[src/rtl/sum_xchg_tx_if.sv]
// Bus between a core's psum lanes and the sum-exchange FIFO feeding the peer core.
// The master drives lanes and strobes; the slave returns the FIFO head and status.
interface sum_xchg_tx_if #(
    parameter int col     = 8,
    parameter int bw_psum = 20,
    parameter int sum_bw  = bw_psum + 4,
    parameter int depth   = 4
);
    localparam int CW = $clog2(depth + 1);

    logic [bw_psum*col-1:0] sfp_in;
    logic                   acc;
    logic                   push;
    logic                   fifo_ext_rd;
    logic [sum_bw-1:0]      sum_out;
    logic                   sum_out_vld;
    logic [CW-1:0]          count;
    logic                   ovf;
    logic                   unf;

    modport master (
        output sfp_in, acc, push, fifo_ext_rd,
        input  sum_out, sum_out_vld, count, ovf, unf
    );

    modport slave (
        input  sfp_in, acc, push, fifo_ext_rd,
        output sum_out, sum_out_vld, count, ovf, unf
    );
endinterface

[src/rtl/sum_xchg_tx.sv]
// Accumulates per-cycle lane magnitude sums into a saturating total and queues
// pushed totals in a small first-word-fall-through FIFO read by the peer core.
module sum_xchg_tx #(
    parameter int col     = 8,
    parameter int bw_psum = 20,
    parameter int sum_bw  = bw_psum + 4,
    parameter int depth   = 4
) (
    input  logic          clk,
    input  logic          reset,
    sum_xchg_tx_if.slave  bus
);
    localparam int PW = $clog2(depth);
    localparam int CW = $clog2(depth + 1);

    logic [sum_bw-1:0] w_abs [col];
    logic [sum_bw-1:0] w_lane_sum;
    logic [sum_bw:0]   w_add;
    logic [sum_bw-1:0] w_sat;
    logic [sum_bw-1:0] w_push_val;
    logic [sum_bw-1:0] w_head_nxt;
    logic              w_empty, w_full, w_pop, w_wr;
    logic [CW-1:0]     w_count_nxt;
    logic [PW-1:0]     w_rd_inc;

    logic [sum_bw-1:0] r_total;
    logic [sum_bw-1:0] r_mem [depth];
    logic [PW-1:0]     r_wr_ptr, r_rd_ptr;
    logic [CW-1:0]     r_count;
    logic [sum_bw-1:0] r_sum_out;
    logic              r_ovf, r_unf;

    // Magnitude fits bw_psum bits unsigned, including the most negative lane value.
    for (genvar k = 0; k < col; k++) begin : g_lane
        logic [bw_psum-1:0] w_lane, w_mag;
        assign w_lane   = bus.sfp_in[bw_psum*k +: bw_psum];
        assign w_mag    = w_lane[bw_psum-1] ? (~w_lane + bw_psum'(1)) : w_lane;
        assign w_abs[k] = {{(sum_bw-bw_psum){1'b0}}, w_mag};
    end

    always_comb begin
        w_lane_sum = '0;
        for (int k = 0; k < col; k++) w_lane_sum = w_lane_sum + w_abs[k];
    end

    assign w_add      = {1'b0, r_total} + {1'b0, w_lane_sum};
    assign w_sat      = w_add[sum_bw] ? '1 : w_add[sum_bw-1:0];
    assign w_push_val = bus.acc ? w_sat : r_total;

    assign w_empty     = (r_count == '0);
    assign w_full      = (r_count == CW'(depth));
    assign w_pop       = bus.fifo_ext_rd & ~w_empty;
    // A full FIFO still accepts a push when the same cycle frees a slot.
    assign w_wr        = bus.push & (~w_full | bus.fifo_ext_rd);
    assign w_count_nxt = r_count + {{(CW-1){1'b0}}, w_wr} - {{(CW-1){1'b0}}, w_pop};
    assign w_rd_inc    = r_rd_ptr + PW'(1);

    // Head register: a write lands at the head only when it becomes the sole entry.
    always_comb begin
        w_head_nxt = r_sum_out;
        if (w_wr && w_count_nxt == CW'(1))
            w_head_nxt = w_push_val;
        else if (w_pop && w_count_nxt != '0)
            w_head_nxt = r_mem[w_rd_inc];
    end

    always_ff @(posedge clk or negedge reset) begin
        if (!reset) begin
            r_total   <= '0;
            r_wr_ptr  <= '0;
            r_rd_ptr  <= '0;
            r_count   <= '0;
            r_sum_out <= '0;
            r_ovf     <= 1'b0;
            r_unf     <= 1'b0;
        end else begin
            if (bus.push)     r_total <= '0;
            else if (bus.acc) r_total <= w_sat;
            if (w_wr)  r_wr_ptr <= r_wr_ptr + PW'(1);
            if (w_pop) r_rd_ptr <= w_rd_inc;
            r_count   <= w_count_nxt;
            r_sum_out <= w_head_nxt;
            if (bus.push && w_full && !bus.fifo_ext_rd) r_ovf <= 1'b1;
            if (bus.fifo_ext_rd && w_empty)             r_unf <= 1'b1;
        end
    end

    // Storage needs no reset; occupancy alone decides what is visible.
    always_ff @(posedge clk) begin
        if (w_wr) r_mem[r_wr_ptr] <= w_push_val;
    end

    assign bus.sum_out     = r_sum_out;
    assign bus.sum_out_vld = ~w_empty;
    assign bus.count       = r_count;
    assign bus.ovf         = r_ovf;
    assign bus.unf         = r_unf;
endmodule
[src/flat_wrapper.sv]
// flat-port wrapper written by rule: the top's interface ports become plain ports
module sum_xchg_tx_flat 
#(
    parameter int col     = 8,
    parameter int bw_psum = 20,
    parameter int sum_bw  = bw_psum + 4,
    parameter int depth   = 4
)
  (clk, reset, bus_sfp_in, bus_acc, bus_push, bus_fifo_ext_rd, bus_sum_out, bus_sum_out_vld, bus_count, bus_ovf, bus_unf);
  sum_xchg_tx_if #(.col(col), .bw_psum(bw_psum), .sum_bw(sum_bw), .depth(depth)) bus_i ();
  input  logic clk;
  input  logic reset;
  input wire logic [$bits(bus_i.sfp_in)-1:0] bus_sfp_in;
  input wire logic [$bits(bus_i.acc)-1:0] bus_acc;
  input wire logic [$bits(bus_i.push)-1:0] bus_push;
  input wire logic [$bits(bus_i.fifo_ext_rd)-1:0] bus_fifo_ext_rd;
  output wire logic [$bits(bus_i.sum_out)-1:0] bus_sum_out;
  output wire logic [$bits(bus_i.sum_out_vld)-1:0] bus_sum_out_vld;
  output wire logic [$bits(bus_i.count)-1:0] bus_count;
  output wire logic [$bits(bus_i.ovf)-1:0] bus_ovf;
  output wire logic [$bits(bus_i.unf)-1:0] bus_unf;
  assign bus_i.sfp_in = bus_sfp_in;
  assign bus_i.acc = bus_acc;
  assign bus_i.push = bus_push;
  assign bus_i.fifo_ext_rd = bus_fifo_ext_rd;
  assign bus_sum_out = bus_i.sum_out;
  assign bus_sum_out_vld = bus_i.sum_out_vld;
  assign bus_count = bus_i.count;
  assign bus_ovf = bus_i.ovf;
  assign bus_unf = bus_i.unf;
  sum_xchg_tx #(.col(col), .bw_psum(bw_psum), .sum_bw(sum_bw), .depth(depth)) u_core (.clk(clk), .reset(reset), .bus(bus_i));
endmodule
[config.mk]
export PLATFORM = asap7
export DESIGN_NAME = sum_xchg_tx_flat
export DESIGN_NICKNAME = d
export VERILOG_FILES = /design/src/rtl/sum_xchg_tx_if.sv /design/src/rtl/sum_xchg_tx.sv /design/src/flat_wrapper.sv
export SDC_FILE = /design/constraint.sdc
export NUM_CORES = 1
export LEC_CHECK = 0
export ABC_AREA = 1
export BUFFER_PORTS_ARGS = -buffer_cell BUFx2_ASAP7_75t_R
export CAP_MARGIN = 20
export CORE_MARGIN = 1.5
export CORE_UTILIZATION = 44
export CORNER = BC
export DETAILED_ROUTE_END_ITERATION = 12
export PLACE_DENSITY = 0.66
export REMOVE_ABC_BUFFERS = 1
export SYNTH_ARGS = -nofsm -noshare
export SYNTH_HDL_FRONTEND = slang
export SYNTH_SLANG_ARGS = --single-unit
export TNS_END_PERCENT = 50
[constraint.sdc]
# times in ps, capacitances in fF
create_clock -name clk -period 2320 [get_ports clk]
set_input_delay 580 -clock clk [delete_from_list [all_inputs] [get_ports clk]]
set_output_delay 580 -clock clk [all_outputs]
set_load 2 [all_outputs]
==> summary.txt, run 1 <==
STATUS
-------------------------------------------------------------------------------------
Outcome ................................................................ finished, final reports clean

CRITICAL PATH
-------------------------------------------------------------------------------------
Kind of cell adding the most delay to the critical path ................  adder cells
Worst setup startpoint ................................................. bus_sfp_in[39]
Depth of the worst register-to-register path ...........................            8
Required time of the worst setup path ..................................      2365 ps
Crit path buf inv count ................................................            6
Delay of the slowest cell on the worst path ............................        61 ps
Arrival time worst endpoint ............................................      1473 ps
Critical Setup Path Class ..............................................       in2reg
Highest-delay cell along the critical path .............................         FAx1
FF-to-FF Start ......................................................... u_core.r_rd_ptr[1]
Critical Path Sink Type ................................................     register
Maximum fanout count along the critical path ...........................           18
Worst reg2reg setup slack ..............................................      1874 ps
CP Capture Point ....................................................... u_core.r_total[2]
Cell repeated most along the worst path ................................      NAND2x1
Worst Setup Start Kind ................................................. primary input
Number of stages on the worst setup path ...............................           36
R2r endpoint ........................................................... u_core.bus.sum_out[23]

CLOCK TREE
-------------------------------------------------------------------------------------
Clock-pin slew of the registers on the worst-case setup and hold paths .        10 ps
Clock buffer depth .....................................................            2
Hold buffer count at CTS ...............................................            0
Clock Latency Late Sink ................................................        61 ps
Setup Buffers After CTS ................................................            0
TritonCTS buffer count .................................................           17
Post-cts gate resize count .............................................            0
Buffer type at the clock tree root .....................................        BUFx8
Number of H-tree levels ................................................            4
TritonCTS clock tree ...................................................         done
Number of sinks on the clock net .......................................          153

RUN
-------------------------------------------------------------------------------------
Count of maximum capacitance violations ................................            0

ROUTE
-------------------------------------------------------------------------------------
Wire length the detailed router placed on M2 ...........................      1.98 mm
WL M3 ..................................................................      2.75 mm
Vias after detailed routing ............................................       17,400
DRC Markers ............................................................            0
Vias per std cell ......................................................         6.89
Antenna Nets Post-Route ................................................            0
Number of DRC markers after the initial detailed-route iteration .......          321
Detailed-routed wire length on M4 ......................................       491 um
Total iterations of the first detailed-routing run .....................            4
Wire length reported by the detailed router ............................      5.31 mm
Avg WL per Cell ........................................................      2.10 um

GLOBAL ROUTING
-------------------------------------------------------------------------------------
Largest net degree at the start of global routing ......................           58
Via count of the first global-routing pass .............................       16,700
Total gr overflow ......................................................            0
Gr usage total .........................................................        9.09%
First-pass GRT wire length .............................................      8.42 mm

STA
-------------------------------------------------------------------------------------
Max Clock Freq .........................................................    0.701 GHz
Period utilisation layout ..............................................        61.5%
Final number of hold-violating endpoints ...............................            0
Post-layout minimum cycle time .........................................      1427 ps
Worst Max-Slew Pin Slew ................................................       252 ps
Count of final setup violators .........................................            0
Final sum of negative setup slack ......................................         0 ps
Headroom to the max-slew limit .........................................        21.2%
Layout Skew ............................................................      6.75 ps
Count of final max-slew check failures .................................            0
Setup repair after global routing missed its margin ....................           no

SYNTH
-------------------------------------------------------------------------------------
Fraction of post-synthesis cell area in the top cell type by area ......        12.7%
Synth Warn # ...........................................................            1
Most area-consuming cells after synthesis .............................. XOR2x2 13%, DFFHQNx1 11%, NOR2x1 10%
Most frequent cell after synthesis .....................................        INVx1
Synth top cells by count ............................................... 421 x INVx1, 288 x NOR2x1, 197 x XOR2x2
Synthesized area divided by synthesized cell count .....................    0.116 um2
Post-synthesis cell area ...............................................      248 um2
Prevailing post-synth register cell ....................................     DFFHQNx1
Seq cells post-synth ...................................................          153
Gate count of the mapped netlist .......................................        2,141
Count of cell types in the netlist .....................................           38
Share of flip-flops with an asynchronous set or reset ..................        37.3%
Sequential share of the synthesized area ...............................        20.0%
Dominant cell type by area after synthesis .............................       XOR2x2

FINAL LAYOUT
-------------------------------------------------------------------------------------
Final Net Count ........................................................        2,608
Area overhead of the layout relative to synthesis ......................        9.54%
Number of antenna diodes ...............................................            0
Share of layout cells above drive strength 1 ...........................        26.9%

FLOORPLAN
-------------------------------------------------------------------------------------
Die height .............................................................      26.8 um
Count of standard-cell rows ............................................           87
I/O pin cnt ............................................................          195
Area of the die ........................................................      716 um2
Core region area .......................................................      557 um2
Starting density of the core ...........................................        44.6%
Horizontal extent of the die ...........................................      26.8 um

PLACE
-------------------------------------------------------------------------------------
Detail Placement HPWL ..................................................      4.54 mm
Routability congestion estimate ........................................        0.565
Number of port buffers .................................................          194

MIN PATH
-------------------------------------------------------------------------------------
Kind of path behind the tightest hold check ............................      reg2reg

-- sequential cells by signal (all words and copies together) (netlist names) --
name / flops
u_core.bus.unf: 1
u_core.r_total: 24
u_core.bus.count: 3
u_core.bus.ovf: 1
u_core.r_mem: 96
u_core.r_wr_ptr: 2
u_core.r_rd_ptr: 2
u_core.bus.sum_out: 24
-- worst register-to-register path, delay by kind of cell (launching register included) --
| family | cells | stage delay (ps) |
|---|---|---|
| AND/OR/NAND/NOR | 3 | 199 |
| buffers and inverters | 2 | 115 |
| flip-flops | 1 | 80 |
| AO/OA/AOI/OAI | 3 | 44 |
-- placed cells by master, fill, tap and decap left out, types with 4 or more instances in the layout --
| cell type | n |
|---|---|
| AND2x2 | 74 |
| AND3x1 | 48 |
| AND4x1 | 9 |
| AO21x1 | 128 |
| AO221x1 | 17 |
| AO22x1 | 8 |
| AOI21x1 | 167 |
| AOI22x1 | 18 |
| BUFx16f | 16 |
| BUFx2 | 195 |
| BUFx3 | 4 |
| DFFASRHQNx1 | 57 |
| DFFHQNx1 | 96 |
| FAx1 | 103 |
| INVx1 | 421 |
| INVx2 | 4 |
| INVx5 | 4 |
| MAJx2 | 8 |
| NAND2x1 | 157 |
| NAND3x1 | 15 |
| NOR2x1 | 288 |
| NOR2x2 | 8 |
| NOR3x1 | 5 |
| OA211x2 | 18 |
| OA21x2 | 48 |
| OA22x2 | 7 |
| OAI21x1 | 106 |
| OR2x2 | 4 |
| OR4x1 | 5 |
| OR5x1 | 8 |
| TIEHIx1 | 57 |
| XNOR2x2 | 31 |
| XOR2x2 | 197 |
-- cell type report --
type,count,area (um2)
fill,2919,285
clock inverter,10,1.17
inverter,425,18.6
tap,174,5.07
timing repair buffer,198,14.5
tie,57,2.49
clock buffer,22,6.46
sequential,153,49.6
multi-input combinational,1488,174
-- per-layer routing --
layer	vias to the layer above	global-route usage, %
M1	6817	-
M2	9703	20.1
M3	788	19.8
M4	91	2.65
M5	2	1.27
M6	0	0
M7	-	0
-- cells by family (layout without fill, tap and decap cells) --
kind of cell    after synthesis  after routing  synth area share (%)
simple gates                627            627                  23.1
compound gates              520            520                  23.3
buf+inv                     499            655                  9.91
xor+xnor                    230            230                  14.9
flops                       153            153                  20.0
fa+ha+maj                   111            111                  8.89
other cells                   1             57                0.0176
-- how the worst min path moves through the flow --
| stage | cells past startpoint | slack (ps) | to | start |
|---|---|---|---|---|
| after floorplan | 1 | 33 | u_core.r_mem[0][0] | u_core.r_mem[0][0] |
| after global placement | 1 | 36 | u_core.r_mem[0][0] | u_core.r_mem[0][0] |
| after detailed placement | 1 | 36 | u_core.r_mem[0][0] | u_core.r_mem[0][0] |
| after CTS | 1 | 37 | u_core.r_mem[0][0] | u_core.r_mem[0][0] |
| after global routing | 1 | 38 | u_core.r_mem[0][0] | u_core.r_mem[0][0] |
| final | 1 | 37 | u_core.r_mem[0][0] | u_core.r_mem[0][0] |
-- through the flow --
stage                     instance area, um2  hold slack, ps  util [%]  setup WS [ps]  cells
after floorplan                          245            32.9         -            937   2123
after global placement                   264            36.3      47.5            846   2495
after detailed placement                 264            36.4      47.5            831   2495
after CTS                                272            36.7      48.9            889   2527
after global routing                     272            37.9      48.9            842   2527
final                                    272            36.7      48.9            893   2527
Power of run 1 is left out: the tool's default activity adds up to more than one toggle a clock period on the data nets, which glitch-free logic cannot reach.
==> inputs of run 2 (changes only) <==
==> constraint.sdc (replaced) <==
# times in ps, capacitances in fF
create_clock -name clk -period 1430 [get_ports clk]
set_input_delay 357.5 -clock clk [delete_from_list [all_inputs] [get_ports clk]]
set_output_delay 357.5 -clock clk [all_outputs]
set_load 2 [all_outputs]
==> run 2 against run 1 <==
Routed wire length unchanged; cell area decreased by 0.16%; final cell count unchanged; die area unchanged; worst setup slack got worse by 670 ps; first-iteration DRC count decreased by 7.2%; sequential share of layout area about the same; critical path depth decreased by 7; hold slack improved by 0.63 ps; global-route usage about the same; clock skew increased by 3.5 ps; critical endpoint is now u_core.bus.sum_out[21]; largest cell class unchanged.
==> summary.txt, run 2 (synthesis gave the netlist of run 1 again) <==
STATUS
-------------------------------------------------------------------------------------
Outcome ................................................................ finished, final reports clean

CLOCK TREE
-------------------------------------------------------------------------------------
Buffer type at the clock tree root .....................................        BUFx8
TritonCTS buffer count .................................................           17
Number of sinks on the clock net .......................................          153
Post-cts gate resize count .............................................            0
Setup Buffers After CTS ................................................            0
Clock-pin slew of the registers on the worst-case setup and hold paths .        10 ps
TritonCTS clock tree ...................................................         done
Clock Latency Late Sink ................................................        64 ps
Number of H-tree levels ................................................            4
Clock buffer depth .....................................................            2
Hold buffer count at CTS ...............................................            0

STA
-------------------------------------------------------------------------------------
Post-route worst setup slack ...........................................       227 ps
Headroom to the max-slew limit .........................................        20.6%
Max Clock Freq .........................................................    0.831 GHz
Final number of hold-violating endpoints ...............................            0
Post-layout minimum cycle time .........................................      1203 ps
Final sum of negative setup slack ......................................         0 ps
Count of final setup violators .........................................            0
Period utilisation layout ..............................................        84.1%
Count of final max-slew check failures .................................            0
Worst Max-Slew Pin Slew ................................................       254 ps
Layout Skew ............................................................      10.3 ps
Setup repair after global routing missed its margin ....................           no

GLOBAL ROUTING
-------------------------------------------------------------------------------------
M3 layer usage reported by global route ................................        19.9%
Total gr overflow ......................................................            0
Via count of the first global-routing pass .............................       16,600
Largest net degree at the start of global routing ......................           58
M2 Usage GRT ...........................................................        20.2%
M4 routing resource usage after global routing .........................        2.50%
Peak-usage layer in the global routing report ..........................           M2
Gr usage total .........................................................        9.09%
First-pass GRT wire length .............................................      8.42 mm

FLOORPLAN
-------------------------------------------------------------------------------------
Count of standard-cell rows ............................................           87
Core region area .......................................................      557 um2
I/O pin cnt ............................................................          195
Horizontal extent of the die ...........................................      26.8 um
Starting density of the core ...........................................        44.6%
Area of the die ........................................................      716 um2
Die height .............................................................      26.8 um

CRITICAL PATH
-------------------------------------------------------------------------------------
Delay of the slowest cell on the worst path ............................        92 ps
Critical Path Sink Type ................................................     register
Kind of cell adding the most delay to the critical path ................  adder cells
Crit path buf inv count ................................................            5
Cell repeated most along the worst path ................................         FAx1
Required time of the worst setup path ..................................      1467 ps
Highest-delay cell along the critical path .............................         FAx1
Arrival time worst endpoint ............................................      1240 ps
Worst Setup Start Kind ................................................. primary input
Maximum fanout count along the critical path ...........................           18
Critical Setup Path Class ..............................................       in2reg

MIN PATH
-------------------------------------------------------------------------------------
Kind of path behind the tightest hold check ............................      reg2reg

PLACE
-------------------------------------------------------------------------------------
Number of port buffers .................................................          194
Detail Placement HPWL ..................................................      4.54 mm
Routability congestion estimate ........................................        0.565
Post-placement setup slack .............................................       162 ps
Inst Count DP ..........................................................        2,495

FINAL LAYOUT
-------------------------------------------------------------------------------------
Largest register by flop count ......................................... u_core.r_mem
Number of antenna diodes ...............................................            0
Area overhead of the layout relative to synthesis ......................        9.36%
Leading cell type in the layout, fill and taps excluded ................        INVx1
Flip-flop count of the largest register after layout ...................           96
Post-Layout Cell Count .................................................        2,527
Final Net Count ........................................................        2,608
Share of layout cells above drive strength 1 ...........................        26.9%
Leading cell types in the layout, fill and taps excluded ............... 421 x INVx1, 288 x NOR2x1, 197 x XOR2x2, 197 x BUFx2, 167 x AOI21x1
# fillers ..............................................................        2,845

ROUTE
-------------------------------------------------------------------------------------
WL M3 ..................................................................      2.76 mm
Wire length the detailed router placed on M2 ...........................      1.99 mm
Vias after detailed routing ............................................       17,500
Antenna Nets Post-Route ................................................            0
Avg WL per Cell ........................................................      2.10 um
Vias per std cell ......................................................         6.91
Wire length reported by the detailed router ............................      5.31 mm
DRC Markers ............................................................            0
Detailed-routed wire length on M4 ......................................       492 um
Total iterations of the first detailed-routing run .....................            4
Number of DRC markers after the initial detailed-route iteration .......          298

RUN
-------------------------------------------------------------------------------------
Count of maximum capacitance violations ................................            0

-- run 2: cell count changes in the layout (fill, tap and decap cells not counted), sizes merged --
cell,delta
BUF,+1
CKINVDC,-1
-- run 2: path summary, 6_finish.rpt --
check                                          to                from  slack [ps]  cells after the start
setup / recovery           u_core.bus.sum_out[21]      bus_sfp_in[39]         227                     29
hold / removal                 u_core.r_mem[0][0]  u_core.r_mem[0][0]          37                      1
setup reg to reg           u_core.bus.sum_out[23]  u_core.r_rd_ptr[1]         991                      8
hold reg to reg                u_core.r_mem[0][0]  u_core.r_mem[0][0]          37                      1
max in group asynchronous   u_core.bus.sum_out[6]               reset        1048                      1
min in group asynchronous  u_core.bus.sum_out[19]               reset         339                      1
-- run 2: layer usage --
metal	up-vias	part of all wire [%]
M1	6817	-
M2	9741	37
M3	825	52
M4	88	9.3
M5	2	1.4
M6	0	0
M7	-	0
-- run 2: layout make-up --
class | count | area (um2) | share of cell area (%)
multi-input cells | 1488 | 174 | 64.1
flip-flops and latches | 153 | 49.6 | 18.3
inverters | 425 | 18.6 | 6.86
repair buffers | 198 | 14.5 | 5.33
clock buffers | 23 | 6.43 | 2.37
well taps | 174 | 5.07 | 1.87
tie cells | 57 | 2.49 | 0.918
clock inverters | 9 | 0.758 | 0.279
-- run 2: metrics by stage --
| step | area, um2 | hold slack (ps) | util [%] |
|---|---|---|---|
| after detailed placement | 264 | 36.6 | 47.5 |
| final | 272 | 37.3 | 48.8 |
| after CTS | 272 | 36.8 | 48.8 |
| after floorplan | 245 | 32.9 | - |
| after global routing | 272 | 37.9 | 48.8 |
| after global placement | 264 | 36.3 | 47.5 |
Power of run 2 is left out for the same reason.
==> inputs of run 3 (changes only) <==
--- a/config.mk
+++ b/config.mk
@@ -5,14 +5,14 @@
 export SDC_FILE = /design/constraint.sdc
 export NUM_CORES = 1
 export LEC_CHECK = 0
-export ABC_AREA = 1
+export ABC_AREA = 0
 export BUFFER_PORTS_ARGS = -buffer_cell BUFx2_ASAP7_75t_R
 export CAP_MARGIN = 20
 export CORE_MARGIN = 1.5
 export CORE_UTILIZATION = 44
 export CORNER = BC
 export DETAILED_ROUTE_END_ITERATION = 12
-export PLACE_DENSITY = 0.66
+export PLACE_DENSITY = 0.69
 export REMOVE_ABC_BUFFERS = 1
 export SYNTH_ARGS = -nofsm -noshare
 export SYNTH_HDL_FRONTEND = slang
==> constraint.sdc (replaced) <==
# times in ps, capacitances in fF
create_clock -name clk -period 990 [get_ports clk]
set_input_delay 247.5 -clock clk [delete_from_list [all_inputs] [get_ports clk]]
set_output_delay 247.5 -clock clk [all_outputs]
set_load 2 [all_outputs]
==> run 3 against run 2 <==
The run now ends with setup timing unresolved; area after synthesis grew 1.3%; worst setup slack lost 250 ps; die area grew 1.1%; synthesized cell count shrank 7.1%; routed wire length grew 13%; global-route usage grew 0.59 points; hold slack lost 1.4 ps; critical path type unchanged; register-to-register slack lost 430 ps; utilization grew 5.7 points; cell area grew 14%; sequential cell count is the same; first-iteration DRC count grew 16%.
==> summary.txt, run 3 <==
STATUS
-------------------------------------------------------------------------------------
Outcome ................................................................ finished, violations left
Failing checks ......................................................... setup timing

GLOBAL ROUTING
-------------------------------------------------------------------------------------
First-pass GRT wire length .............................................      9.31 mm
Via count of the first global-routing pass .............................       18,800
Largest net degree at the start of global routing ......................           81
Gr usage total .........................................................        9.69%
Total gr overflow ......................................................            0

PLACE
-------------------------------------------------------------------------------------
Detail Placement HPWL ..................................................      4.89 mm
Number of port buffers .................................................          194
Routability congestion estimate ........................................        0.582
Inst Count DP ..........................................................        2,664

ROUTE
-------------------------------------------------------------------------------------
Avg WL per Cell ........................................................      2.19 um
DRC Markers ............................................................            0
Antenna Nets Post-Route ................................................            0
Number of DRC markers after the initial detailed-route iteration .......          345
Total iterations of the first detailed-routing run .....................            4
Wire length reported by the detailed router ............................      5.99 mm
Vias after detailed routing ............................................       20,000
Vias per std cell ......................................................         7.30

CLOCK TREE
-------------------------------------------------------------------------------------
Number of sinks on the clock net .......................................          153
Clock Latency Late Sink ................................................        60 ps
Clock-pin slew of the registers on the worst-case setup and hold paths .        10 ps
Hold buffer count at CTS ...............................................            0
Number of H-tree levels ................................................            4
Buffer type at the clock tree root .....................................        BUFx8
TritonCTS clock tree ...................................................         done
Clock buffer depth .....................................................            2
TritonCTS buffer count .................................................           17

SYNTH
-------------------------------------------------------------------------------------
Prevailing post-synth register cell ....................................     DFFHQNx1
Count of cell types in the netlist .....................................           50
Most frequent cell after synthesis .....................................        INVx1
Share of flip-flops with an asynchronous set or reset ..................        37.3%
Synthesized area divided by synthesized cell count .....................    0.126 um2
Most area-consuming cells after synthesis .............................. XNOR2x2 12%, DFFHQNx1 11%, DFFASRHQNx1 8.6%
Sequential share of the synthesized area ...............................        19.7%
Seq cells post-synth ...................................................          153
Dominant cell type by area after synthesis .............................      XNOR2x2
Synth Warn # ...........................................................            1
Gate count of the mapped netlist .......................................        1,990
Post-synthesis cell area ...............................................      252 um2
Fraction of post-synthesis cell area in the top cell type by area ......        12.3%
Synth top cells by count ............................................... 200 x INVx1, 193 x XNOR2x2, 154 x NAND2x1

STA
-------------------------------------------------------------------------------------
Post-layout minimum cycle time .........................................      1014 ps
Max Clock Freq .........................................................    0.986 GHz
Final number of hold-violating endpoints ...............................            0
Count of final max-slew check failures .................................            0
Worst slack on hold paths ..............................................      35.9 ps
Count of final setup violators .........................................          144
Headroom to the max-slew limit .........................................        32.0%
Layout Skew ............................................................      5.13 ps
Period utilisation layout ..............................................         102%
Setup repair after global routing missed its margin ....................          yes
Post-route worst setup slack ...........................................     -24.2 ps
Worst Max-Slew Pin Slew ................................................       218 ps

CRITICAL PATH
-------------------------------------------------------------------------------------
Worst reg2reg setup slack ..............................................       564 ps
CP Capture Point ....................................................... u_core.bus.sum_out[22]
Critical Setup Path Class ..............................................       in2reg
FF-to-FF Start ......................................................... u_core.r_total[0]
Highest-delay cell along the critical path .............................         FAx1
Worst Setup Start Kind ................................................. primary input
R2r endpoint ........................................................... u_core.bus.sum_out[22]
Depth of the worst register-to-register path ...........................           17
Maximum fanout count along the critical path ...........................            6
Critical Path Sink Type ................................................     register
Arrival time worst endpoint ............................................      1054 ps
Required time of the worst setup path ..................................      1030 ps
Delay of the slowest cell on the worst path ............................        52 ps
Worst setup startpoint ................................................. bus_sfp_in[0]

FINAL LAYOUT
-------------------------------------------------------------------------------------
Number of antenna diodes ...............................................            0
Leading cell types in the layout, fill and taps excluded ............... 366 x BUFx3, 200 x INVx1, 193 x XNOR2x2, 184 x BUFx2, 150 x NAND2x1
Post-Layout Cell Count .................................................        2,735
Largest register by flop count ......................................... u_core.r_mem
Share of layout cells above drive strength 1 ...........................        52.1%
Area overhead of the layout relative to synthesis ......................        22.7%
Final Net Count ........................................................        2,814
Leading cell type in the layout, fill and taps excluded ................        BUFx3
# fillers ..............................................................        2,850
Flip-flop count of the largest register after layout ...................           96

FLOORPLAN
-------------------------------------------------------------------------------------
Die height .............................................................      26.9 um
I/O pin cnt ............................................................          195
Count of standard-cell rows ............................................           88
Core region area .......................................................      567 um2
Area of the die ........................................................      724 um2
Horizontal extent of the die ...........................................      26.9 um
Starting density of the core ...........................................        44.4%

MIN PATH
-------------------------------------------------------------------------------------
Kind of path behind the tightest hold check ............................      reg2reg

RUN
-------------------------------------------------------------------------------------
Count of maximum capacitance violations ................................            0

==> run 3: repair_timing <==
item,in CTS,in global routing
setup buffers,25,13
resized for setup,39,20
setup endpoints to repair,144,144
cloned,0,1
pin swaps,96,27
==> run 3: routing by layer <==
layer	GRT usage, %	routed length (um)
M2	20.7	2100
M3	22.1	3200
M4	2.34	590
M5	1.30	95
M6	0	1
M7	0	0
==> run 3: worst max-delay path: cells and delay by family <==
family,cells,cell delay [ps]
fa+ha+maj,6,237
simple gates,6,145
buf+inv,4,67
compound gates,10,204
xor+xnor,6,142
==> run 3: through the flow <==
stage                     setup TNS, ps  cell area (um2)  setup WS [ps]  utilization (%)
after floorplan                  -13391              246           -114                -
after CTS                         -1726              307          -22.9             54.1
final                             -1933              309          -24.2             54.5
after global routing              -4632              309          -42.3             54.5
after detailed placement         -17632              296           -135             52.2
after global placement           -16516              296           -126             52.2
==> run 3: worst min path at each step <==
| stage | from | endpoint | slack (ps) | depth (start not counted) |
|---|---|---|---|---|
| 2_1_floorplan | u_core.r_mem[0][18] | u_core.r_mem[0][18] | 34 | 1 |
| 3_3_place_gp | u_core.r_mem[0][7] | u_core.r_mem[0][7] | 35 | 1 |
| 3_5_place_dp | u_core.r_mem[0][7] | u_core.r_mem[0][7] | 36 | 1 |
| 4_1_cts | u_core.r_mem[0][7] | u_core.r_mem[0][7] | 36 | 1 |
| 5_1_grt | u_core.r_mem[0][7] | u_core.r_mem[0][7] | 37 | 1 |
| 6_report | u_core.r_mem[0][7] | u_core.r_mem[0][7] | 36 | 1 |
==> run 3: cell type report <==
| cell class | instances | area, um2 | share of cell area, % |
|---|---|---|---|
| multi-input combinational | 1540 | 186 | 60.3 |
| sequential | 153 | 49.6 | 16.1 |
| timing repair buffer | 577 | 49.6 | 16.0 |
| inverter | 200 | 8.75 | 2.83 |
| clock buffer | 23 | 6.37 | 2.06 |
| tap | 176 | 5.13 | 1.66 |
| tie | 57 | 2.49 | 0.807 |
| clock inverter | 9 | 0.729 | 0.236 |
==> run 3: cell families after synthesis <==
group | count (synthesis) | synth area share [%]
buffers and inverters | 296 | 6.55
DFF | 153 | 19.7
xor gates and xnor gates | 258 | 16.5
and+or+nand+nor | 637 | 23.0
AOI/OAI and AO/OA | 509 | 24.2
adders and majority gates | 136 | 10.1
other | 1 | 0.0174
Power of run 3 is left out for the same reason.
